<file path="src/rtl/move_entry_display.sv">
// PS/2 make-code chess move entry with seven-segment echo; edits land one cycle after the strobe, display one more.
// A completed move is held on move_out until move_ack; all make codes are dropped while it waits.
module move_entry_display #(
  parameter int DIGITS     = 4,
  parameter int BLINK_BITS = 24
) (
  input  logic                  clk,
  input  logic                  rst_n,
  input  logic                  code_valid,
  input  logic [7:0]            code,
  output logic                  move_ready,
  input  logic                  move_ack,
  output logic [4*DIGITS-1:0]   move_out,
  output logic                  entry_err,
  output logic [7*DIGITS-1:0]   seg_out
);

  localparam int         CW         = $clog2(DIGITS + 1);
  localparam logic [6:0] SEG_CURSOR = 7'b1110111;

  typedef enum logic [1:0] {IDLE, BREAK, EXT} filt_t;
  typedef struct packed {
    logic       is_rank;
    logic [2:0] idx;
  } char_t;

  filt_t                  state_q, state_d;
  logic                   make_vld;
  logic [CW-1:0]          count_q;
  char_t [DIGITS-1:0]     buf_q;
  logic [BLINK_BITS-1:0]  blink_q;
  logic [4:0]             dec;
  logic                   is_char;
  char_t                  key;
  logic                   full;
  logic [7*DIGITS-1:0]    seg_d;

  function automatic logic [6:0] glyph(input char_t c);
    logic [6:0] g;
    case ({c.is_rank, c.idx})
      4'h0:    g = 7'b0001000;
      4'h1:    g = 7'b0000011;
      4'h2:    g = 7'b1000110;
      4'h3:    g = 7'b0100001;
      4'h4:    g = 7'b0000110;
      4'h5:    g = 7'b0001110;
      4'h6:    g = 7'b0010000;
      4'h7:    g = 7'b0001001;
      4'h8:    g = 7'b1111001;
      4'h9:    g = 7'b0100100;
      4'hA:    g = 7'b0110000;
      4'hB:    g = 7'b0011001;
      4'hC:    g = 7'b0010010;
      4'hD:    g = 7'b0000010;
      4'hE:    g = 7'b1111000;
      default: g = 7'b0000000;
    endcase
    return g;
  endfunction

  // dec = {is_char, is_rank, idx}
  always_comb begin
    dec = 5'h00;
    case (code)
      8'h1C: dec = 5'h10;
      8'h32: dec = 5'h11;
      8'h21: dec = 5'h12;
      8'h23: dec = 5'h13;
      8'h24: dec = 5'h14;
      8'h2B: dec = 5'h15;
      8'h34: dec = 5'h16;
      8'h33: dec = 5'h17;
      8'h16: dec = 5'h18;
      8'h1E: dec = 5'h19;
      8'h26: dec = 5'h1A;
      8'h25: dec = 5'h1B;
      8'h2E: dec = 5'h1C;
      8'h36: dec = 5'h1D;
      8'h3D: dec = 5'h1E;
      8'h3E: dec = 5'h1F;
      default: dec = 5'h00;
    endcase
  end

  assign is_char = dec[4];
  assign key     = char_t'(dec[3:0]);
  assign full    = (count_q == CW'(DIGITS));

  always_comb begin
    state_d  = state_q;
    make_vld = 1'b0;
    if (code_valid) begin
      case (state_q)
        IDLE: begin
          if (code == 8'hF0)      state_d = BREAK;
          else if (code == 8'hE0) state_d = EXT;
          else                    make_vld = 1'b1;
        end
        BREAK:   state_d = IDLE;
        EXT:     state_d = (code == 8'hF0) ? BREAK : IDLE;
        default: state_d = IDLE;
      endcase
    end
  end

  always_ff @(posedge clk or negedge rst_n) begin
    if (!rst_n) state_q <= IDLE;
    else        state_q <= state_d;
  end

  always_ff @(posedge clk or negedge rst_n) begin
    if (!rst_n) blink_q <= '0;
    else        blink_q <= blink_q + 1'b1;
  end

  always_ff @(posedge clk or negedge rst_n) begin
    if (!rst_n) begin
      count_q    <= '0;
      buf_q      <= '0;
      move_ready <= 1'b0;
      move_out   <= '0;
      entry_err  <= 1'b0;
    end else begin
      entry_err <= 1'b0;
      if (move_ready) begin
        // Locked until acked; a code arriving with the ack is still dropped.
        if (move_ack) begin
          move_ready <= 1'b0;
          count_q    <= '0;
          buf_q      <= '0;
        end
      end else if (make_vld) begin
        if (is_char) begin
          if (!full) begin
            if (key.is_rank == count_q[0]) begin
              for (int i = 0; i < DIGITS; i++)
                if (CW'(i) == count_q) buf_q[i] <= key;
              count_q <= count_q + CW'(1);
            end else begin
              entry_err <= 1'b1;
            end
          end
        end else if (code == 8'h66) begin
          if (count_q != '0) begin
            for (int i = 0; i < DIGITS; i++)
              if (CW'(i) == count_q - CW'(1)) buf_q[i] <= '0;
            count_q <= count_q - CW'(1);
          end
        end else if (code == 8'h76) begin
          count_q <= '0;
          buf_q   <= '0;
        end else if (code == 8'h5A && full) begin
          move_ready <= 1'b1;
          move_out   <= buf_q;
        end
      end
    end
  end

  always_comb begin
    seg_d = '1;
    for (int i = 0; i < DIGITS; i++) begin
      if (CW'(i) < count_q)
        seg_d[7*i +: 7] = glyph(buf_q[i]);
      else if (CW'(i) == count_q && !move_ready && blink_q[BLINK_BITS-1])
        seg_d[7*i +: 7] = SEG_CURSOR;
    end
  end

  always_ff @(posedge clk or negedge rst_n) begin
    if (!rst_n) seg_out <= '1;
    else        seg_out <= seg_d;
  end

endmodule

</file>
<file path="config.mk">
export PLATFORM = ihp-sg13g2
export DESIGN_NAME = move_entry_display
export DESIGN_NICKNAME = d
export VERILOG_FILES = /design/src/rtl/move_entry_display.sv
export SDC_FILE = /design/constraint.sdc
export NUM_CORES = 1
export LEC_CHECK = 0
export BUFFER_PORTS_ARGS = -buffer_cell sg13g2_buf_2
export CORE_ASPECT_RATIO = 0.7
export CORE_MARGIN = 20
export CORE_UTILIZATION = 59
export CTS_CLUSTER_SIZE = 4
export DETAILED_ROUTE_END_ITERATION = 8
export GPL_TIMING_DRIVEN = 0
export HOLD_SLACK_MARGIN = 0.06
export PLACE_DENSITY = 0.82
export SLEW_MARGIN = 10
export SYNTH_ARGS = -nofsm -noshare
export SYNTH_HDL_FRONTEND = slang
export SYNTH_SLANG_ARGS = --single-unit
</file>
<file path="constraint.sdc">
create_clock -name clk -period 1.87 [get_ports clk]
set_input_delay 0.2805 -clock clk [delete_from_list [all_inputs] [get_ports clk]]
set_output_delay 0.2805 -clock clk [all_outputs]
set_load 0.005 [all_outputs]
</file>
==> results_dict.tcl, run 1 <==
set metrics [dict create \
    via_count 4260 \
    crit_path_start_kind "input port" \
    ctsHoldBuffers 0 \
    gp_congestion 0.4934 \
    peakVddDrop_v 0.003751 \
    cts_sinks 91 \
    antenna_found_initial 0 \
    powerDensity_mw_per_mm2 521.1 \
    rr_startpoint "blink_q[0]" \
    synthMuxAreaShare_pct 4.937 \
    grt_usage_pct 9.045 \
    place_hpwl_mm 13.22 \
    grt_pass1_vias 4314 \
    r2r_end "blink_q[23]" \
    die-area_mm2 0.02649 \
    layout-drive-gt1-share_pct 15.11 \
    n_fill_cell 661 \
    wl_per_cell_um 26.12 \
    n_antenna_cell 0 \
    p_total_mw 5.438 \
    root_buffer "buf_8" \
    worstPathArrival_ns 1.98 \
    hold_path.class "input port to flip-flop" \
    final_cell_mix "91 x dfrbpq_1, 68 x buf_1, 67 x o21ai_1" \
    numCtsBuffers 17 \
    yosys_warnings 1 \
    h-tree-depth 4 \
    cts_tree "done" \
    die_y_um 142.3 \
    synth_comb_area_leader "simple AND/OR/NAND/NOR gates" \
    drtAntennaViolNets 0 \
    stdcell_count 662 \
    drt-initial-drc-count 225 \
    cts_buffer_depth 2 \
    synth_area_mm2 0.008820 \
    syn_inst 540 \
    cpMostUsedCell "buf_2" \
    worstRegToRegCells 10 \
    critPathKind "input port to flip-flop" \
    slowest_delay_ns 0.24 \
    setup_ws_ns 0.06597 \
    hold_ws_ns 0.1418 \
    slew_viol_final 0 \
    ff2ff_setup_slack_ns 0.12 \
    period_share_pct 96.47 \
    firstDrtPassIters 4 \
    drv_fanout 1 \
    drc_errors 0 \
    start_util_pct 61.50 \
    p_leak_nw 312.7 \
    synthSimpleGateAreaFrac_pct 17.16 \
    tns_ns 0 \
    finalClockSkew_ns 0.01577 \
    worst_pin_slew_ns 0.5400 \
    synthFlopType "dfrbpq_1" \
    clock_latency_ns 0.30 \
    ys_seq_area_share_pct 50.55 \
    wl_metal2_mm 8.025 \
    status "finished with violations" \
    syn_to_final_growth_pct 18.33 \
    fin_util_pct 72.77 \
    min_period_ns 1.804 \
    synthXorXnorAreaFrac_pct 4.444 \
    syn_area_per_cell_um2 16.33 \
    portBuffers 53 \
    hold_depth 2 \
    grt_pass1_wl_mm 27.49 \
    maxCapViolations 0 \
    final_common_cell "dfrbpq_1" \
    max_slew_margin_pct 78.46 \
    fin_area_mm2 0.01044 \
    synth.distinct_cells 34 \
    crit_family "compound AO/OA/AOI/OAI gates" \
    min_from "move_ack" \
    rows 26 \
    slowest_stage "o21ai_1" \
    die_x_um 186.1 \
    finalHoldViolations 0 \
    holdPathEnd "move_ready" \
    core_mm2 0.01434 \
    grt_max_degree 17 \
    wl_metal4_um 991 \
    post-place-ws_ns -0.3035 \
    violations "max-fanout violations" \
    synth_nets 552 \
    synth_compound_area_share_pct 14.81 \
    path_cells "buf_2, buf_8, buf_1, nor2b_2, nand4_1, a21oi_2, nor2_2, buf_4, buf_2, a21o_1, o21ai_1, mux2_1" \
    max_freq_mhz 554.3 \
    drt_wl_total_mm 17.29 \
    setup_viol 0 \
    dp_cells 639 \
    tapCellCount 0 \
    via_per_inst 6.435 \
    layout.nets 671 \
    crit_buf_inv 5 \
    path_clk_slew_ns 0.03 \
    route.metal3.wl_mm 8.231 \
    gr-total-overflow 0 \
    cp_max_fo 8 \
    io_pins 58 \
    crit_required_ns 2.04 \
    end_kind "flip-flop" \
    synth_seq_cells 91 \
    placed_area_mm2 0.009634 \
]
==> cells in the mapped netlist (all sizes together) (10+ instances only) <==
cell    number  share of area [%]
inv         55                3.4
o21ai       67                6.9
nand4       10                1.2
xnor2       21                3.5
nand2       42                3.5
or2         13                1.3
a21oi       39                4.0
nor2        33                2.8
mux2        24                4.9
nand3       16                1.6
a21o        14                2.0
dfrbpq      91                 51
nor3        10                1.0
and2        10                1.0
buf         41                4.7
==> final cells by class <==
type / count / area [um2] / area share [%]
buffer: 41 / 413.7 / 3.964
clock buffer: 17 / 749.3 / 7.180
clock inverter: 5 / 27.22 / 0.2608
inverter: 55 / 303.0 / 2.903
multi-input combinational: 353 / 3652 / 35.00
sequential: 91 / 4458 / 42.72
timing repair buffer: 100 / 832.8 / 7.980
==> report_power, final <==
part	internal (mW)	switching, mW
Clock	1.29	0.593
Sequential	2.88	0.0361
Combinational	0.266	0.376
Total	4.43	1.01
==> sequential cells by signal, indices dropped and copies added, names as in the netlist <==
name and flops:
blink_q 24, buf_q 16, count_q 3, entry_err 1, move_out 16, move_ready 1, seg_out 28, state_q 2
==> worst max-delay path by stage <==
stage | start | to | depth (start not counted)
2_1_floorplan | code[1] | buf_q[7] | 9
3_3_place_gp | code[0] | buf_q[4] | 10
3_5_place_dp | code[3] | buf_q[7] | 12
4_1_cts | code[3] | buf_q[15] | 12
5_1_grt | count_q[2] | move_out[1] | 11
6_report | code[3] | buf_q[15] | 12
==> cell families after synthesis <==
family	Yosys count
buf+inv	96
flops	91
xor+xnor	27
mux	24
compound gates	133
simple gates	169
==> layer usage <==
metal   GRT usage, %  share of wire (%)  up-vias
Metal1             -                  -     2130
Metal2         21.41                 46     1918
Metal3         15.30                 48      202
Metal4        0.1730                5.7       10
Metal5             0               0.25        -
==> timing repair <==
| action | CTS | global route |
|---|---|---|
| endpoints found under the setup margin | 12 | 21 |
| gates resized for setup | 3 | 4 |
| setup buffers | 1 | 0 |
| pin swaps | 1 | 1 |
No activity file was read; power rests on OpenSTA's default activity.
==> inputs of run 2 (changes only) <==
- PLACE_DENSITY: 0.82 -> 0.92
==> run 2 against run 1 <==
The run still ends with max-fanout violations unresolved. Fmax up 0.57%. Count of clock-buffer cells in the layout unchanged. Routed wire length up 7.1%. Register-to-register slack worse by 0.03 ns. Final area up 0.40%. Via count up 5.5%. Critical path depth up 1. Clock skew down 0.0044 ns. Flip-flop and latch count unchanged. Sequential power about the same. Cell count up 0.76%. Total power about the same. Largest power group unchanged.
==> results_dict.tcl, run 2 (synthesis results as in run 1) <==
set metrics [dict create \
    core_mm2 0.01434 \
    syn_to_final_growth_pct 18.80 \
    drt_wl_total_mm 18.53 \
    max_slew_margin_pct 77.18 \
    die-area_mm2 0.02649 \
    end_kind "flip-flop" \
    crit_required_ns 2.05 \
    violations "max-fanout violations" \
    via_count 4494 \
    crit_path_start_kind "input port" \
    cp_max_fo 8 \
    tapCellCount 0 \
    die_x_um 186.1 \
    cts_tree "done" \
    finalClockSkew_ns 0.01142 \
    drtAntennaViolNets 0 \
    peakVddDrop_v 0.006587 \
    antenna_found_initial 0 \
    clock_latency_ns 0.30 \
    root_buffer "buf_8" \
    period_share_pct 95.92 \
    grt_pass1_vias 4385 \
    portBuffers 53 \
    numCtsBuffers 17 \
    gr-total-overflow 0 \
    critPathKind "input port to flip-flop" \
    rsz0062_at_grt "no" \
    start_util_pct 61.50 \
    layout-drive-gt1-share_pct 15.29 \
    grt_usage_pct 9.505 \
    min_period_ns 1.794 \
    h-tree-depth 4 \
    tns_ns 0 \
    register_area_mm2 0.004458 \
    gp_congestion 0.4890 \
    slew_viol_final 0 \
    via_per_inst 6.738 \
    grt_pass1_wl_mm 28.91 \
    p_total_mw 5.441 \
    io_pins 58 \
    fin_area_mm2 0.01048 \
    firstDrtPassIters 5 \
    final_cell_mix "91 x dfrbpq_1, 72 x buf_1, 67 x o21ai_1" \
    ctsHoldBuffers 0 \
    powerDensity_mw_per_mm2 519.3 \
    layout.nets 676 \
    largest_register "seg_out" \
    setup_viol 0 \
    largest_reg_flops 28 \
    n_antenna_cell 0 \
    die_y_um 142.3 \
    grt_max_degree 17 \
    fin_util_pct 73.06 \
    p_leak_nw 326.9 \
    finalHoldViolations 0 \
    path_clk_slew_ns 0.03 \
    rows 26 \
    maxCapViolations 0 \
    drc_errors 0 \
    final_common_cell "dfrbpq_1" \
    place_hpwl_mm 13.08 \
    placed_area_mm2 0.009627 \
    cts_sinks 91 \
    drv_fanout 1 \
    hold_path.class "input port to flip-flop" \
    max_freq_mhz 557.5 \
    status "finished with violations" \
    hold_ws_ns 0.1731 \
    n_fill_cell 576 \
    reg.largest.list "seg_out x28, blink_q x24" \
    multi_input_area_mm2 0.003656 \
    worstPathArrival_ns 1.97 \
    drt-initial-drc-count 548 \
    wl_per_cell_um 27.77 \
    cts_buffer_depth 2 \
    worst_pin_slew_ns 0.5722 \
]
run 2: area by class of cell:
| cell class | instances | share of cell area [%] |
|---|---|---|
| sequential | 91 | 42.55 |
| clock inverter | 5 | 0.2597 |
| buffer | 41 | 3.948 |
| clock buffer | 17 | 7.151 |
| multi-input combinational | 353 | 34.89 |
| inverter | 55 | 2.892 |
| timing repair buffer | 105 | 8.312 |
run 2: critical path, cell delays in order:
cell,delay [ns]
buf_2,0.06
buf_8,0.07
buf_1,0.16
nor2b_2,0.19
nand4_1,0.17
a21oi_2,0.16
nor2_2,0.07
buf_4,0.10
buf_2,0.12
mux2_1,0.14
o21ai_1,0.13
buf_2,0.14
mux2_1,0.17
run 2: routing by layer:
metal	up-vias	wire length (um)	global-route usage, %
Metal1	2142	-	-
Metal4	6	1531	0.7268
Metal2	2064	9072	24.12
Metal3	282	7874	14.41
Metal5	-	46	0
run 2: power by group:
| part | switching, mW | internal [mW] |
|---|---|---|
| logic | 0.384 | 0.265 |
| registers | 0.0375 | 2.88 |
| clock network | 0.588 | 1.29 |
run 2: repair_timing:
action,4_1_cts,5_1_grt
setup endpoints to repair,16,21
resized for setup,2,5
pin swaps,3,2
setup buffers,5,2
run 2: worst paths after layout:
| kind | from | endpoint | slack (ns) | depth (start not counted) |
|---|---|---|---|---|
| setup / recovery | code[3] | buf_q[6] | 0.08 | 13 |
| hold / removal | move_ack | move_ready | 0.17 | 2 |
| setup reg to reg | move_ready | move_out[1] | 0.09 | 9 |
| hold reg to reg | blink_q[19] | blink_q[19] | 0.28 | 1 |
| max in group asynchronous | rst_n | move_out[13] | 0.79 | 5 |
| min in group asynchronous | rst_n | count_q[1] | 0.49 | 3 |
run 2: through the flow:
stage,setup WS [ns],instances
6_report,0.07625,667
5_1_grt,0.006490,667
4_1_cts,0.009646,665
3_5_place_dp,-0.3052,638
3_3_place_gp,0.07092,593
2_1_floorplan,0.3048,540
==> inputs of run 3 (changes only) <==
- REMOVE_ABC_BUFFERS: not set -> 1
==> run 3 against run 2 <==
Sequential power about the same. Critical path depth down 1. Largest power group unchanged. Cell count decreased by 3.6%. Flip-flop and latch count is the same. Core utilization is 1.9 points lower. Critical path type unchanged. Critical endpoint is now buf_q[15]. Die area unchanged. Fmax rose by 0.16%. The flow still finishes with violations (max-fanout violations). Largest cell class unchanged.
==> results_dict.tcl, run 3 (synthesis results as in run 1) <==
set metrics [dict create \
    status "finished with violations" \
    violations "max-fanout violations" \
    syn_to_final_growth_pct 15.66 \
    reg.largest.list "seg_out x28, blink_q x24" \
    path_clk_slew_ns 0.03 \
    cts_buffer_depth 2 \
    crit_required_ns 2.04 \
    cp-startpoint "code[4]" \
    wl_per_cell_um 27.10 \
    min_period_ns 1.791 \
    ff2ff_setup_slack_ns 0.13 \
    switching_share_pct 18.76 \
    max_slew_margin_pct 79.32 \
    grt_pass1_wl_mm 27.24 \
    finalClockSkew_ns 0.01215 \
    core_mm2 0.01434 \
    place_hpwl_mm 12.74 \
    internal_power_mw 4.417 \
    powerDensity_mw_per_mm2 533.0 \
    p_leak_nw 332.9 \
    n_antenna_cell 0 \
    gr-total-overflow 0 \
    portBuffers 57 \
    ctsHoldBuffers 0 \
    gp_congestion 0.4936 \
    critPathCapture "buf_q[15]" \
    drt-initial-drc-count 447 \
    rr_startpoint "count_q[1]" \
    io_pins 58 \
    die_x_um 186.1 \
    drt_wl_total_mm 17.42 \
    layout.nets 652 \
    via_count 4365 \
    cp_max_fo 8 \
    clock_latency_ns 0.30 \
    tapCellCount 0 \
    period_share_pct 95.77 \
    max_freq_mhz 558.4 \
    end_kind "flip-flop" \
    start_util_pct 61.50 \
    rows 26 \
    slew_viol_final 0 \
    drv_fanout 1 \
    crit_path_start_kind "input port" \
    maxCapViolations 0 \
    via_per_inst 6.788 \
    root_buffer "buf_8" \
    antenna_found_initial 0 \
    worstPathArrival_ns 1.96 \
    setup_viol 0 \
    cts_tree "done" \
    hold_path.class "input port to flip-flop" \
    final_common_cell "dfrbpq_1" \
    numCtsBuffers 17 \
    p_clk_share_pct 34.8 \
    grt_usage_pct 8.970 \
    final_cell_mix "91 x dfrbpq_1, 67 x o21ai_1, 64 x buf_2" \
    grt_pass1_vias 4180 \
    pwr-share-seq_pct 53.7 \
    worst_pin_slew_ns 0.5184 \
    drc_errors 0 \
    drtAntennaViolNets 0 \
    firstDrtPassIters 5 \
    finalHoldViolations 0 \
    cts_sinks 91 \
    hold_ws_ns 0.1299 \
    worstRegToRegCells 11 \
    net-switching-power_mw 1.020 \
    combPwrFrac_pct 11.5 \
    die-area_mm2 0.02649 \
    layout-drive-gt1-share_pct 14.31 \
    largest_register "seg_out" \
    largest_reg_flops 28 \
    r2r_end "buf_q[5]" \
    p_total_mw 5.437 \
    h-tree-depth 4 \
    grt_max_degree 17 \
    fin_util_pct 71.13 \
    peakVddDrop_v 0.01223 \
    critPathKind "input port to flip-flop" \
    die_y_um 142.3 \
]
==> run 3: changes by cell type in the layout (fill, tap and decap cells not counted), sizes merged <==
cell  delta
buf     -24
==> run 3: worst max-delay path, cell delays in order <==
cell and delay, ns:
buf_2 0.05, buf_1 0.15, buf_2 0.16, and2_1 0.10
a22oi_1 0.08, o21ai_1 0.21, nor2_2 0.11, buf_1 0.17
a221oi_1 0.16, buf_2 0.14, o21ai_1 0.16, mux2_1 0.18
==> run 3: power groups by stage <==
stage / combinational [mW] / sequential [mW] / clock [mW]
floorplan: 0.277 / 2.96 / 0
global placement: 0.494 / 2.98 / 0
detailed placement: 0.596 / 2.94 / 0
CTS: 0.611 / 2.92 / 1.91
global route: 0.684 / 2.93 / 1.97
finish: 0.623 / 2.92 / 1.89
==> run 3: worst min-delay path by stage <==
| stage | start | endpoint | depth (start not counted) |
|---|---|---|---|
| floorplan | blink_q[19] | blink_q[19] | 1 |
| global placement | blink_q[3] | blink_q[3] | 1 |
| detailed placement | blink_q[13] | blink_q[13] | 1 |
| CTS | move_ack | move_ready | 2 |
| global route | move_ack | move_ready | 2 |
| finish | move_ack | move_ready | 2 |
==> run 3: layout make-up <==
cell class                      count  area (um2)
Sequential cell                    91        4458
Inverter                           55       301.2
Fill cell                         623        4140
Timing Repair Buffer              122        1009
Multi-Input combinational cell    353        3656
Clock buffer                       17       749.3
Clock inverter                      5       27.22
==> run 3: metal layers <==
| metal | GRT usage, % | vias up | routed length [um] |
|---|---|---|---|
| Metal3 | 13.21 | 249 | 7336 |
| Metal4 | 0.4153 | 6 | 1229 |
| Metal2 | 23.53 | 2018 | 8808 |
| Metal1 | - | 2092 | - |
| Metal5 | 0 | - | 49 |
==> run 3: through the flow <==
| stage | TNS [ns] | instance area [um2] | worst slack (ns) | instances |
|---|---|---|---|---|
| finish | 0 | 10200 | 0.07911 | 643 |
| global route | -0.004860 | 10200 | -0.004860 | 643 |
| CTS | 0 | 10150 | 0.004580 | 639 |
| detailed placement | -8.320 | 9351 | -0.5120 | 615 |
| global placement | -12.52 | 8923 | -0.6817 | 556 |
| floorplan | 0 | 8406 | 0.07932 | 499 |
==> run 3: timing repair <==
action,in CTS,in global routing
pin swaps,1,3
setup endpoints to repair,12,20
gates resized for setup,1,6
setup buffers,2,4
